--- src/rtl/register_file_param_pkg.sv ---
// Shared types and constants for the parametrised register file and its save/restore sequencer.
package register_file_param_pkg;

  // Save/restore sequencer states
  typedef enum logic [1:0] {
    SEQ_IDLE    = 2'b00,
    SEQ_SAVE    = 2'b01,
    SEQ_RESTORE = 2'b10
  } seq_state_e;

  // Read port 1 override encodings; any value with bit 1 clear means no override
  localparam logic [1:0] SET_NONE   = 2'b00;
  localparam logic [1:0] SET_IMM    = 2'b10;
  localparam logic [1:0] SET_BRANCH = 2'b11;

  // Default special register indices for an 8-entry file
  localparam int unsigned DEF_IMM_IDX    = 1;
  localparam int unsigned DEF_BRANCH_IDX = 7;
  localparam int unsigned ZERO_IDX       = 0;

endpackage

--- src/rtl/register_file_param_if.sv ---
// Decode/ALU-side bus of the register file: write, swap, read and context-switch controls.
interface register_file_param_if #(
  parameter int unsigned DATA_W   = 8,
  parameter int unsigned NUM_REGS = 8,
  parameter int unsigned RD1_REGS = 4
);
  localparam int unsigned AW  = $clog2(NUM_REGS);
  localparam int unsigned A1W = $clog2(RD1_REGS);

  logic              write_ctrl;
  logic              carry_out;
  logic              swap_ctrl;
  logic [1:0]        set_ctrl;
  logic [AW-1:0]     write_reg;
  logic [DATA_W-1:0] write_val;
  logic [A1W-1:0]    read_reg1;
  logic [AW-1:0]     read_reg2;
  logic              save_req;
  logic              restore_req;
  logic [DATA_W-1:0] read_val1;
  logic [DATA_W-1:0] read_val2;
  logic [DATA_W-1:0] branch_val;
  logic              busy;
  logic              done;

  // Decode side: drives controls, observes read data and sequencer status
  modport master (
    output write_ctrl, carry_out, swap_ctrl, set_ctrl, write_reg, write_val,
    output read_reg1, read_reg2, save_req, restore_req,
    input  read_val1, read_val2, branch_val, busy, done
  );

  // Register file side
  modport slave (
    input  write_ctrl, carry_out, swap_ctrl, set_ctrl, write_reg, write_val,
    input  read_reg1, read_reg2, save_req, restore_req,
    output read_val1, read_val2, branch_val, busy, done
  );

endinterface

--- src/rtl/register_file_param_save_seq.sv ---
// Multi-cycle live<->shadow bank copy sequencer: walks indices 1..NUM_REGS-1, one per cycle.
module regfile_save_seq
  import register_file_param_pkg::*;
#(
  parameter int unsigned NUM_REGS = 8
) (
  input  logic                        i_clk,
  input  logic                        i_rst,
  input  logic                        i_save_req,
  input  logic                        i_restore_req,
  output logic                        o_busy,
  output logic                        o_done,
  output logic                        o_copy_en_c,
  output logic                        o_restore_c,
  output logic [$clog2(NUM_REGS)-1:0] o_idx_c
);
  localparam int unsigned   AW       = $clog2(NUM_REGS);
  localparam logic [AW-1:0] LAST_IDX = AW'(NUM_REGS - 1);
  localparam logic [AW-1:0] FIRST_IDX = AW'(1);

  seq_state_e    r_state;
  seq_state_e    w_state_next;
  logic [AW-1:0] r_idx;
  logic [AW-1:0] w_idx_next;
  logic          r_busy;
  logic          r_done;
  logic          w_busy_next;
  logic          w_done_next;

  // State, counter and registered status flags
  always_ff @(posedge i_clk) begin
    if (i_rst) begin
      r_state <= SEQ_IDLE;
      r_idx   <= '0;
      r_busy  <= 1'b0;
      r_done  <= 1'b0;
    end else begin
      r_state <= w_state_next;
      r_idx   <= w_idx_next;
      r_busy  <= w_busy_next;
      r_done  <= w_done_next;
    end
  end

  // Next state: save wins over restore; stop after copying the last index (no counter wrap)
  always_comb begin
    w_state_next = r_state;
    w_idx_next   = r_idx;
    case (r_state)
      SEQ_IDLE: begin
        w_idx_next = FIRST_IDX;
        if (i_save_req) begin
          w_state_next = SEQ_SAVE;
        end else if (i_restore_req) begin
          w_state_next = SEQ_RESTORE;
        end
      end
      SEQ_SAVE, SEQ_RESTORE: begin
        if (r_idx == LAST_IDX) begin
          w_state_next = SEQ_IDLE;
        end else begin
          w_idx_next = r_idx + AW'(1);
        end
      end
      default: begin
        w_state_next = SEQ_IDLE;
      end
    endcase
    w_busy_next = (w_state_next != SEQ_IDLE);
    w_done_next = (r_state != SEQ_IDLE) && (w_state_next == SEQ_IDLE);
  end

  assign o_busy      = r_busy;
  assign o_done      = r_done;
  assign o_copy_en_c = (r_state != SEQ_IDLE);
  assign o_restore_c = (r_state == SEQ_RESTORE);
  assign o_idx_c     = r_idx;

endmodule

--- src/rtl/register_file_param.sv ---
// Parametrised accumulator-datapath register file with carry write, swap, read overrides,
// optional write bypass and a shadow bank for call/return context switching.
module register_file_param
  import register_file_param_pkg::*;
#(
  parameter int unsigned DATA_W     = 8,
  parameter int unsigned NUM_REGS   = 8,
  parameter int unsigned RD1_REGS   = 4,
  parameter int unsigned IMM_IDX    = DEF_IMM_IDX,
  parameter int unsigned BRANCH_IDX = NUM_REGS - 1,
  parameter int unsigned CARRY_VAL  = 1,
  parameter int unsigned BYPASS     = 0
) (
  input logic                  clock,
  input logic                  reset,
  register_file_param_if.slave bus
);
  localparam int unsigned       AW       = $clog2(NUM_REGS);
  localparam logic [AW-1:0]     IMM_A    = AW'(IMM_IDX);
  localparam logic [AW-1:0]     BRANCH_A = AW'(BRANCH_IDX);
  localparam logic [AW-1:0]     ZERO_A   = AW'(ZERO_IDX);
  localparam logic [DATA_W-1:0] CARRY_D  = DATA_W'(CARRY_VAL);

  logic [DATA_W-1:0] r_regs   [NUM_REGS];
  logic [DATA_W-1:0] r_shadow [NUM_REGS];

  logic          w_copy_en;
  logic          w_restore;
  logic [AW-1:0] w_copy_idx;
  logic          w_wr_acc;
  logic [AW-1:0] w_sw_a;
  logic [AW-1:0] w_sw_b;
  logic [AW-1:0] w_rd1_idx;
  logic [AW-1:0] w_rd2_idx;

  // Read data with optional same-cycle forwarding of an accepted write (carry value wins on IMM)
  function automatic logic [DATA_W-1:0] read_port(
    input logic [AW-1:0]     idx,
    input logic [DATA_W-1:0] arr_val,
    input logic              wr_acc,
    input logic              carry,
    input logic [AW-1:0]     wr_idx,
    input logic [DATA_W-1:0] wr_val
  );
    read_port = arr_val;
    if ((BYPASS != 0) && wr_acc && (idx != ZERO_A)) begin
      if (carry && (idx == IMM_A)) begin
        read_port = CARRY_D;
      end else if (idx == wr_idx) begin
        read_port = wr_val;
      end
    end
  endfunction

  regfile_save_seq #(
    .NUM_REGS (NUM_REGS)
  ) u_save_seq (
    .i_clk         (clock),
    .i_rst         (reset),
    .i_save_req    (bus.save_req),
    .i_restore_req (bus.restore_req),
    .o_busy        (bus.busy),
    .o_done        (bus.done),
    .o_copy_en_c   (w_copy_en),
    .o_restore_c   (w_restore),
    .o_idx_c       (w_copy_idx)
  );

  assign w_wr_acc  = bus.write_ctrl & ~w_copy_en;
  assign w_sw_a    = AW'(bus.read_reg1);
  assign w_sw_b    = bus.read_reg2;
  assign w_rd2_idx = bus.read_reg2;

  // Port 1 effective index: set_ctrl override, else low-window index
  always_comb begin
    w_rd1_idx = AW'(bus.read_reg1);
    if (bus.set_ctrl == SET_IMM) begin
      w_rd1_idx = IMM_A;
    end else if (bus.set_ctrl == SET_BRANCH) begin
      w_rd1_idx = BRANCH_A;
    end
  end

  assign bus.read_val1  = read_port(w_rd1_idx, r_regs[w_rd1_idx], w_wr_acc, bus.carry_out,
                                    bus.write_reg, bus.write_val);
  assign bus.read_val2  = read_port(w_rd2_idx, r_regs[w_rd2_idx], w_wr_acc, bus.carry_out,
                                    bus.write_reg, bus.write_val);
  assign bus.branch_val = r_regs[BRANCH_A];

  // Array update: reset > sequencer copy > write > swap; index 0 is never written
  always_ff @(posedge clock) begin
    if (reset) begin
      for (int unsigned i = 0; i < NUM_REGS; i++) begin
        r_regs[i]   <= '0;
        r_shadow[i] <= '0;
      end
    end else begin
      for (int unsigned i = 1; i < NUM_REGS; i++) begin
        if (w_copy_en) begin
          if (w_copy_idx == AW'(i)) begin
            if (w_restore) begin
              r_regs[i] <= r_shadow[i];
            end else begin
              r_shadow[i] <= r_regs[i];
            end
          end
        end else if (bus.write_ctrl) begin
          if (bus.carry_out && (AW'(i) == IMM_A)) begin
            r_regs[i] <= CARRY_D;
          end else if (bus.write_reg == AW'(i)) begin
            r_regs[i] <= bus.write_val;
          end
        end else if (bus.swap_ctrl) begin
          if (AW'(i) == w_sw_a) begin
            r_regs[i] <= r_regs[w_sw_b];
          end else if (AW'(i) == w_sw_b) begin
            r_regs[i] <= r_regs[w_sw_a];
          end
        end
      end
    end
  end

endmodule

--- src/flat_wrapper.sv ---
// flat-port wrapper written by rule: the top's interface ports become plain ports
module register_file_param_flat import register_file_param_pkg::*;
#(
  parameter int unsigned DATA_W     = 8,
  parameter int unsigned NUM_REGS   = 8,
  parameter int unsigned RD1_REGS   = 4,
  parameter int unsigned IMM_IDX    = DEF_IMM_IDX,
  parameter int unsigned BRANCH_IDX = NUM_REGS - 1,
  parameter int unsigned CARRY_VAL  = 1,
  parameter int unsigned BYPASS     = 0
)
  (clock, reset, bus_write_ctrl, bus_carry_out, bus_swap_ctrl, bus_set_ctrl, bus_write_reg, bus_write_val, bus_read_reg1, bus_read_reg2, bus_save_req, bus_restore_req, bus_read_val1, bus_read_val2, bus_branch_val, bus_busy, bus_done);
  register_file_param_if #(.DATA_W(DATA_W), .NUM_REGS(NUM_REGS), .RD1_REGS(RD1_REGS)) bus_i ();
  input logic clock;
  input logic reset;
  input wire logic [$bits(bus_i.write_ctrl)-1:0] bus_write_ctrl;
  input wire logic [$bits(bus_i.carry_out)-1:0] bus_carry_out;
  input wire logic [$bits(bus_i.swap_ctrl)-1:0] bus_swap_ctrl;
  input wire logic [$bits(bus_i.set_ctrl)-1:0] bus_set_ctrl;
  input wire logic [$bits(bus_i.write_reg)-1:0] bus_write_reg;
  input wire logic [$bits(bus_i.write_val)-1:0] bus_write_val;
  input wire logic [$bits(bus_i.read_reg1)-1:0] bus_read_reg1;
  input wire logic [$bits(bus_i.read_reg2)-1:0] bus_read_reg2;
  input wire logic [$bits(bus_i.save_req)-1:0] bus_save_req;
  input wire logic [$bits(bus_i.restore_req)-1:0] bus_restore_req;
  output wire logic [$bits(bus_i.read_val1)-1:0] bus_read_val1;
  output wire logic [$bits(bus_i.read_val2)-1:0] bus_read_val2;
  output wire logic [$bits(bus_i.branch_val)-1:0] bus_branch_val;
  output wire logic [$bits(bus_i.busy)-1:0] bus_busy;
  output wire logic [$bits(bus_i.done)-1:0] bus_done;
  assign bus_i.write_ctrl = bus_write_ctrl;
  assign bus_i.carry_out = bus_carry_out;
  assign bus_i.swap_ctrl = bus_swap_ctrl;
  assign bus_i.set_ctrl = bus_set_ctrl;
  assign bus_i.write_reg = bus_write_reg;
  assign bus_i.write_val = bus_write_val;
  assign bus_i.read_reg1 = bus_read_reg1;
  assign bus_i.read_reg2 = bus_read_reg2;
  assign bus_i.save_req = bus_save_req;
  assign bus_i.restore_req = bus_restore_req;
  assign bus_read_val1 = bus_i.read_val1;
  assign bus_read_val2 = bus_i.read_val2;
  assign bus_branch_val = bus_i.branch_val;
  assign bus_busy = bus_i.busy;
  assign bus_done = bus_i.done;
  register_file_param #(.DATA_W(DATA_W), .NUM_REGS(NUM_REGS), .RD1_REGS(RD1_REGS), .IMM_IDX(IMM_IDX), .BRANCH_IDX(BRANCH_IDX), .CARRY_VAL(CARRY_VAL), .BYPASS(BYPASS)) u_core (.clock(clock), .reset(reset), .bus(bus_i));
endmodule
--- config.mk ---
export PLATFORM = asap7
export DESIGN_NAME = register_file_param_flat
export DESIGN_NICKNAME = d
export VERILOG_FILES = /design/src/rtl/register_file_param_pkg.sv /design/src/rtl/register_file_param_if.sv /design/src/rtl/register_file_param_save_seq.sv /design/src/rtl/register_file_param.sv /design/src/flat_wrapper.sv
export SDC_FILE = /design/constraint.sdc
export NUM_CORES = 1
export LEC_CHECK = 0
export BUFFER_PORTS_ARGS = -buffer_cell BUFx2_ASAP7_75t_R
export CORE_AREA = 1.2 1.2 15.6 15.8
export CORNER = TC
export DETAILED_ROUTE_END_ITERATION = 6
export DIE_AREA = 0 0 16.8 17
export GPL_TIMING_DRIVEN = 0
export MAX_ROUTING_LAYER = M5
export PLACE_DENSITY = 0.82
export SLEW_MARGIN = 20
export SYNTH_ARGS = -nofsm -noshare
export SYNTH_HDL_FRONTEND = slang
export SYNTH_HIERARCHICAL = 1
export SYNTH_MINIMUM_KEEP_SIZE = 0
export SYNTH_SLANG_ARGS = --single-unit
--- constraint.sdc ---
# times in ps, capacitances in fF
create_clock -name clock -period 340 [get_ports clock]
set_clock_uncertainty 10 [all_clocks]
set_input_delay 17 -clock clock [delete_from_list [all_inputs] [get_ports clock]]
set_output_delay 17 -clock clock [all_outputs]
set_load 0.5 [all_outputs]
Word-level counts from Yosys, hierarchy flattened. Memory sizes are Yosys's and may differ from the RTL's. Index checks and enable logic that the tools add are counted.

$add $sub $neg: 1. Equal/unequal tests: 29. Mux-type cells: 204. Bitwise gates (word level): 32. Reduce and logical (&&, ||, !) cells: 8.

Operator list (count): 2-to-1 mux 8 bit (32); 2-to-1 mux 1 bit (164); bitwise OR 1 bit (32); == test 3 bit (second input constant) (8); == test 3 x 2 -> 1 bit (second input constant) (4); == test 3 bit (first input constant) (4); 2-to-1 mux 3 bit (3); == test 2 bit (second input constant) (3); == test 2 x 3 -> 1 bit (first input constant) (2); == test 3 x 1 -> 1 bit (second input constant) (2); 2-to-1 mux 2 bit (3); one-hot mux 3 bit (2 select lines) (1); nonzero test 2 bit (3); == test 2 bit (first input constant) (2); logical NOT 2 bit (2); one-hot mux 2 bit (2 select lines) (1); adder 3 x 1 -> 3 bit (second input constant) (1); == test 1 x 3 -> 1 bit (first input constant) (1); == test 1 x 2 -> 1 bit (first input constant) (1); == test 2 x 1 -> 1 bit (second input constant) (1); inequality test 2 bit (second input constant) (1); AND reduction 2 bit (1); OR reduction 2 bit (1); logical AND 1 bit (1).

Flip-flop bits (word level): 7. Memory bits (writable): 128. Input port bits: 25. Output and inout bits: 26. Word-level logic and storage cells: 280. Memories: 2.

Memories: u_core.r_regs (words 8, width 8, rd ports 10, clocked after Yosys merged registers in 0, write ports 8, RTL line register_file_param.sv:24) `logic [DATA_W-1:0] r_regs [NUM_REGS];`; u_core.r_shadow (words 8, width 8, rd ports 7, clocked after Yosys merged registers in 0, write ports 8, RTL line register_file_param.sv:25) `logic [DATA_W-1:0] r_shadow [NUM_REGS];`.

Longest topological paths before layout. Gate-level depths: netlist of run 1.

Word-level depth: 11. Gate-level depth with buffers: 10. Depth with buffers taken out: 7.

By module. The synthesis of run 1 kept the hierarchy.

Modules (own cells, without submodules): register_file_param (times used 1, cells each 770, area each 97.001 um^2, seq. area each 32.659 um^2); regfile_save_seq (times used 1, cells each 42, area each 5.147 um^2, seq. area each 2.041 um^2).

Worst setup path before layout of run 1. Ideal clock, no wire load.

Kind: register to register. From: register u_core.u_save_seq.r_state[0]. To: memory u_core.r_regs[6][5]. Setup time: 21.2 ps. Data arrival time: 303.3 ps. Required time: 308.8 ps. Setup slack: 5.5 ps. Cell stages (with the launch flop): 11. Path buffers: 3. Period minus slack after synthesis: 334.5 ps. Cell sequence: DFFHQNx1 BUFx4f NAND2x1 BUFx6f NOR2x1 AND5x2 BUFx3 NAND2x1 OA211x2 AO21x1 OAI22x1.

RTL lines: start, declared (RTL line register_file_param_save_seq.sv:21) `seq_state_e r_state;`; start signal, assigned (RTL line register_file_param_save_seq.sv:38) `r_state <= w_state_next;`; end, declared (RTL line register_file_param.sv:24).

==> run metrics, run 1 <==
result of the run completed; Arr. time, crit path 402 ps; post-synth design cell area roughly 100 um^2; quantity of I/O buffers inserted on ports just under 50; GPL Wtd Cong 0.689; die boundary width 16.8 um; sw power 290 uW; post-route clock period utilization 98.6%; proportion of layout cells with a drive suffix above 1 33.1%; post-route minimum period 335 ps; reg-to-reg slack, setup 5 ps; count of fill cells added during filler insertion 1,050; cell with the largest stage delay on the worst path DFFHQNx1; Netlist cell types 38; overflow left after global routing 0; H-tree depth 4; count of pins on the block boundary 51; Die Y-Extent roughly 17 um; register bit total from synthesis 119; Multi-input gate area between 50 and 60 um^2; number of design-rule violations left by the first detailed-router iteration 313; final slew viol count 0; Logic pwr share about an eighth; startpoint of the most critical register-to-register path u_core/u_save_seq/o_idx_c[1]$_SDFFE_PP0P_; destination of the worst hold path u_core/r_regs[5][4]$_DFFE_PP_; Floorplan Core Area 205 um^2; placement-stage worst setup slack -15.0 ps; site row count 53; Setup TNS 0 ps; worst setup path class flop to flop; clock network fraction of design power 48.8%; maximum number of pins on one net before global-route repair 17; sequential cell area fraction in the yosys report 34.0%; Sw Ratio 25.7%; Worst-Skew Late Latency around 86 ps; maximum capacitance violations 0; count of cells along the worst hold path 4; Critical Path, Cell by Cell INVx2, INVx1, AND2x2, AND2x2, OR3x1, BUFx3, OA211x2, AO221x1; number of nets in the final layout 933; total die area around 290 um^2; Critical Path Most Common Cell AND2x2; maximum operating frequency 2980 MHz; CTS Buf Count 17; kind of launch point of the worst setup path flop; top flip-flop cell by instance count after synthesis DFFHQNx1; Total Power 1.13 mW; unrepaired setup endpoints after global routing false; DRC 0; Worst Setup End Kind flop; clock transition at the registers of the reported paths 15 ps; Tightest Pin Transition 107 ps; final routed wire length divided by cell count 2.74 um; Clock Tree Root BUFx4; YS warnings 34; maximum fanout count along the critical path 10; Starting Density 49.9%; class of the tightest hold or removal check input port to flop; antenna diode instance count 0; sequential share of power a little under two fifths; register area ~35 um^2; # setup viols final 0; reg-to-reg endpoint u_core/r_regs[1][4]$_SDFFCE_PN0P_; average footprint of a synthesized cell 0.126 um^2; data required time at the worst endpoint a little over 400 ps; number of nets produced by synthesis roughly 840; final wirelength 2820 um; Global Route Usage Sum 15.4%; Int Pwr 840 uW; detailed placement HPWL 2040 um; Worst VDD drop 3980 uV; worst slew margin relative to its limit roughly two thirds; number of optimization iterations in the first detailed-route pass 4; depth of the worst register-to-register path 8; Hold Violations, Final 0; startpoint of the tightest hold check path bus_write_val[4]; buffers from clock root to sink, at most 2; clock tree from TritonCTS done; number of sinks on the clock net around 120; Cell Pwr Density 9580 nW/um^2; number of vias per cell after detailed routing about 8.4; Post-DRT Antenna Nets 0; via count 8,630; Layout Area Growth over Synthesis 15.5%; leak pwr between 100 and 150 nW; Worst Setup Slack, final 4.75 ps; number of global-route vias before repair 7,285; first-pass GRT wire length 4120 um; critical path's largest stage delay 73 ps; Synth async-reset ratio 0%; gate count of the mapped netlist 812
## flip-flops by register name (all words and copies together), names as in the netlist
signal and cells:
u_core/r_regs 56, u_core/r_shadow 56, u_core/u_save_seq/o_idx_c 3, u_core/u_save_seq/r_state 2
u_core/u_save_seq/o_busy 1, u_core/u_save_seq/o_done 1
## repair_timing
item	4_1_cts	5_1_grt
hold buffers	23	0
pin swaps	3	1
setup buffers	5	0
setup endpoints to repair	50	36
gates resized for setup	10	5
gates cloned	0	0
endpoints found under the hold margin	49	0
## layer usage
metal / share of wire (%) / GRT usage (%) / routed length (um)
M7: 0 / - / 0
M6: 0 / - / 0
M3: 48 / 24.1 / 1340
M2: 33 / 26.6 / 924
M4: 16 / 3.86 / 440
M5: 3.9 / 2.65 / 110
## layout by cell type, fill, tap and decap left out, types with 2 or more instances in the layout
| cell type | n |
|---|---|
| BUFx24 | 3 |
| INVx2 | 4 |
| BUFx6f | 10 |
| INVx6 | 3 |
| AO222x2 | 4 |
| AND4x1 | 10 |
| AO221x1 | 63 |
| OA211x2 | 55 |
| OR2x2 | 5 |
| AND2x2 | 27 |
| NAND2x1 | 70 |
| BUFx2 | 99 |
| INVx5 | 4 |
| AOI211x1 | 2 |
| NAND2x2 | 4 |
| AO32x1 | 8 |
| OA222x2 | 4 |
| NOR2x1 | 30 |
| AOI21x1 | 3 |
| AND3x1 | 8 |
| OAI21x1 | 42 |
| AND2x4 | 3 |
| OR3x1 | 49 |
| OR4x2 | 2 |
| INVx1 | 106 |
| OAI22x1 | 36 |
| OR4x1 | 5 |
| OA21x2 | 22 |
| INVx3 | 3 |
| AND4x2 | 5 |
| BUFx10 | 20 |
| BUFx3 | 14 |
| NOR2x2 | 3 |
| AND5x2 | 2 |
| DFFHQNx1 | 118 |
| AO21x1 | 66 |
| NOR3x2 | 2 |
## cells by family after synthesis
logic type | share of synthesized area (%)
AOI/OAI and AO/OA | 36.1
xor gates and xnor gates | 0.157
buffers and inverters | 9.08
DFF | 34.0
and+or+nand+nor | 20.7
## worst max-delay path by stage
| stage | startpoint | endpoint | slack (ps) | depth (start not counted) |
|---|---|---|---|---|
| 6_report | u_core/u_save_seq/o_idx_c[1]$_SDFFE_PP0P_ | u_core/r_regs[1][4]$_SDFFCE_PN0P_ | 5 | 8 |
| 5_1_grt | u_core/u_save_seq/r_state[1]$_SDFF_PP0_ | u_core/r_regs[6][7]$_SDFFCE_PP0P_ | 0.7 | 10 |
| 4_1_cts | u_core/u_save_seq/r_state[0]$_SDFF_PP0_ | u_core/r_regs[1][3]$_SDFFCE_PN0P_ | 1 | 8 |
| 3_5_place_dp | u_core/u_save_seq/r_state[0]$_SDFF_PP0_ | u_core/r_regs[6][5]$_SDFFCE_PP0P_ | -15 | 10 |
| 3_3_place_gp | u_core/u_save_seq/r_state[0]$_SDFF_PP0_ | u_core/r_regs[6][5]$_SDFFCE_PP0P_ | -11 | 10 |
| 2_1_floorplan | u_core/u_save_seq/r_state[0]$_SDFF_PP0_ | u_core/r_regs[6][5]$_SDFFCE_PP0P_ | 5 | 10 |
## worst max-delay path, delay by kind of cell, from the launching register on
family / cells / cell delay (ps)
flip-flops: 1 / 73
AND/OR/NAND/NOR: 3 / 91
AO/OA/AOI/OAI: 2 / 71
buffers and inverters: 3 / 78
## metrics by stage
| step | util [%] | hold slack, ps | instance area, um^2 | cells |
|---|---|---|---|---|
| floorplan | - | 1.71 | 102 | 812 |
| global placement | 53.1 | 29.4 | 109 | 967 |
| global route | 57.6 | 0.691 | 118 | 1027 |
| detailed placement | 53.1 | 30.2 | 109 | 967 |
| finish | 57.6 | 3.95 | 118 | 1027 |
| CTS | 57.5 | 0.587 | 118 | 1027 |
## power groups by stage
| stage | clock, mW | combinational, mW | sequential (mW) |
|---|---|---|---|
| 2_1_floorplan | 0 | 0.0995 | 0.445 |
| 3_3_place_gp | 0 | 0.133 | 0.446 |
| 3_5_place_dp | 0 | 0.134 | 0.446 |
| 4_1_cts | 0.551 | 0.142 | 0.433 |
| 5_1_grt | 0.565 | 0.149 | 0.433 |
| 6_report | 0.552 | 0.145 | 0.433 |
## synthesized netlist by cell type (all sizes together), types with 8 or more instances
| library cell | number | area, um^2 |
|---|---|---|
| AND2 | 30 | 2.62 |
| AND3 | 8 | 0.700 |
| AND4 | 15 | 1.59 |
| AO21 | 67 | 5.88 |
| AO221 | 63 | 9.19 |
| AO32 | 8 | 0.933 |
| BUF | 47 | 4.24 |
| DFFHQN | 119 | 34.7 |
| INV | 112 | 5.03 |
| NAND2 | 74 | 6.59 |
| NOR2 | 33 | 2.89 |
| OA21 | 22 | 2.25 |
| OA211 | 55 | 6.42 |
| OAI21 | 42 | 4.90 |
| OAI22 | 36 | 5.25 |
| OR3 | 50 | 4.39 |
## area by class of cell
class	instances	share of cell area (%)
Buffer	47	3.67
Clock buffer	24	4.66
Clock inverter	8	0.667
Inverter	112	4.29
Multi-Input combinational cell	534	49.8
Sequential cell	119	29.4
Tap cell	106	2.62
Timing Repair Buffer	77	4.82
Power figures use the tool's default switching activity.
==> run 2: changes to the inputs <==
BUFFER_PORTS_ARGS = -buffer_cell BUFx3_ASAP7_75t_R   (was -buffer_cell BUFx2_ASAP7_75t_R)
==> run 2 against run 1 <==
Effect of this change:
- worst setup slack got worse by 0.088 ps
- highest routed layer unchanged
- die area unchanged
- core utilization increased by 1.3 points
- hold slack improved by 2.2 ps
- critical path depth unchanged
- sequential power about the same
- largest power group unchanged
- non-clock buffer count increased by 23
- critical endpoint is now u_core/r_regs[1][7]$_SDFFCE_PN0P_
- critical path type unchanged
- combinational power increased by 8%
- via count increased by 0.93%
==> run metrics, run 2 (same netlist as run 1, synthesis figures left out) <==
result of the run completed; final std cell area, no fill 121 um^2; die boundary width 16.8 um; clock transition at the registers of the reported paths 15 ps; detailed placement HPWL between 2000 and 2500 um; sw power around 280 uW; buffers from clock root to sink, at most 2; Critical Path Most Common Cell AND2x2; Sw Ratio approximately a quarter; Layout Area Growth over Synthesis 18.0%; Die Y-Extent 17 um; Worst VDD drop 3410 uV; kind of launch point of the worst setup path flop; worst hold-check slack 6.16 ps; quantity of I/O buffers inserted on ports 49; commonest cells after routing, fill and taps aside 117 x DFFHQNx1, 106 x INVx1, 70 x BUFx3; maximum capacitance violations 0; DRT M2 WL ~1000 um; clock tree from TritonCTS done; final slew viol count 0; critical path's largest stage delay 73 ps; placement-stage worst setup slack -13.2 ps; # setup viols final 0; data required time at the worst endpoint slightly above 400 ps; DRC 0; post-route minimum period 335 ps; H-tree depth 4; maximum operating frequency 2980 MHz; worst slew margin relative to its limit 66.2%; Setup TNS 0 ps; number of global-route vias before repair 7,552; Int Pwr 852 uW; via count around 8.7k; number of design-rule violations left by the first detailed-router iteration around 310; overflow left after global routing 0; Post-DRT Antenna Nets 0; Worst Setup Slack, final 4.66 ps; Worst Setup End Kind flop; number of vias per cell after detailed routing ~8.3; Critical Path, Cell by Cell INVx2, INVx1, AND2x2, AND2x2, OR3x1, BUFx6f, OA211x2, AO221x1; count of fill cells added during filler insertion 1,037; proportion of layout cells with a drive suffix above 1 35.1%; M3 wire length around 1400 um; Floorplan Core Area 205 um^2; Clock Tree Root BUFx4; Tightest Pin Transition 108 ps; number of optimization iterations in the first detailed-route pass 4; worst setup path class flop to flop; final wirelength 2880 um; M4 Wirelength just under 400 um; Cell Pwr Density 9390 nW/um^2; Logic pwr share 13.8%; final routed wire length divided by cell count 2.74 um; maximum number of pins on one net before global-route repair 17; Starting Density 49.9%; clock network fraction of design power 48.0%; Hold Violations, Final 0; Worst-Skew Late Latency 88 ps; count of pins on the block boundary between 50 and 60; maximum fanout count along the critical path 10; post-route clock period utilization a little over nine tenths; class of the tightest hold or removal check input port to flop; placed inst area roughly 110 um^2; Global Route Usage Sum 15.7%; fin util 58.9%; Arr. time, crit path 401 ps; cell with the largest stage delay on the worst path DFFHQNx1; number of nets in the final layout 956; total die area 286 um^2; number of sinks on the clock net around 120; CTS Buf Count 17; leak pwr 114 nW; sequential share of power 38.3%; antenna diode instance count 0; GPL Wtd Cong 0.685; first-pass GRT wire length between 4000 and 5000 um; site row count 53; commonest non-fill, non-tap cell in the layout DFFHQNx1
==> run 2: worst paths after layout <==
check	from	end	slack (ps)	cells after the start
worst max register to register	u_core/u_save_seq/o_idx_c[1]$_SDFFE_PP0P_	u_core/r_regs[1][7]$_SDFFCE_PN0P_	5	8
worst min-delay path	bus_write_val[7]	u_core/r_regs[6][7]$_SDFFCE_PP0P_	6	6
worst min register to register	u_core/r_regs[4][2]$_SDFFCE_PN0P_	u_core/r_shadow[2][2]$_SDFFCE_PN0P_	37	1
worst max-delay path	u_core/u_save_seq/o_idx_c[1]$_SDFFE_PP0P_	u_core/r_regs[1][7]$_SDFFCE_PN0P_	5	8
==> run 2: final cells by class <==
class                           count  area, um^2  share of cell area [%]
Buffer                             47        4.39                    3.64
Clock buffer                       26        5.70                    4.73
Clock inverter                      6       0.496                   0.411
Inverter                          112        5.06                    4.20
Multi-Input combinational cell    534        58.9                    48.8
Sequential cell                   119        34.7                    28.8
Tap cell                          106        3.09                    2.56
Timing Repair Buffer              100        8.19                    6.80
==> run 2: routing by layer <==
| metal | vias up | part of all wire (%) | track usage, % |
|---|---|---|---|
| M7 | - | 0 | - |
| M6 | 0 | 0 | - |
| M3 | 813 | 48 | 24.1 |
| M4 | 115 | 14 | 3.69 |
| M1 | 3199 | - | - |
| M2 | 4583 | 35 | 27.4 |
| M5 | 0 | 3.9 | 3.48 |
==> run 2: power groups by stage <==
stage / clock [mW] / combinational (mW) / sequential [mW]
floorplan: 0 / 0.0995 / 0.445
global placement: 0 / 0.137 / 0.446
detailed placement: 0 / 0.138 / 0.446
CTS: 0.544 / 0.147 / 0.433
global route: 0.559 / 0.160 / 0.433
finish: 0.543 / 0.156 / 0.433
==> run 2: timing repair <==
action                                 4_1_cts  5_1_grt
setup endpoints to repair                   50       53
endpoints found under the hold margin       58        8
resized for setup                            8       11
cloned                                       0        1
pin swaps                                    4        3
hold buffers                                31        6
setup buffers                                5        8
==> run 2: metrics by stage <==
stage	total power, mW	instances
after floorplan	0.544	812
after global placement	0.583	967
after detailed placement	0.584	967
after CTS	1.12	1035
after global routing	1.15	1050
final	1.13	1050
==> run 2: worst max-delay path, delay by kind of cell (launching register included) <==
kind / cells / cell delay [ps]
DFF: 1 / 73
buffers and inverters: 3 / 75
and+or+nand+nor: 3 / 94
AOI/OAI and AO/OA: 2 / 68
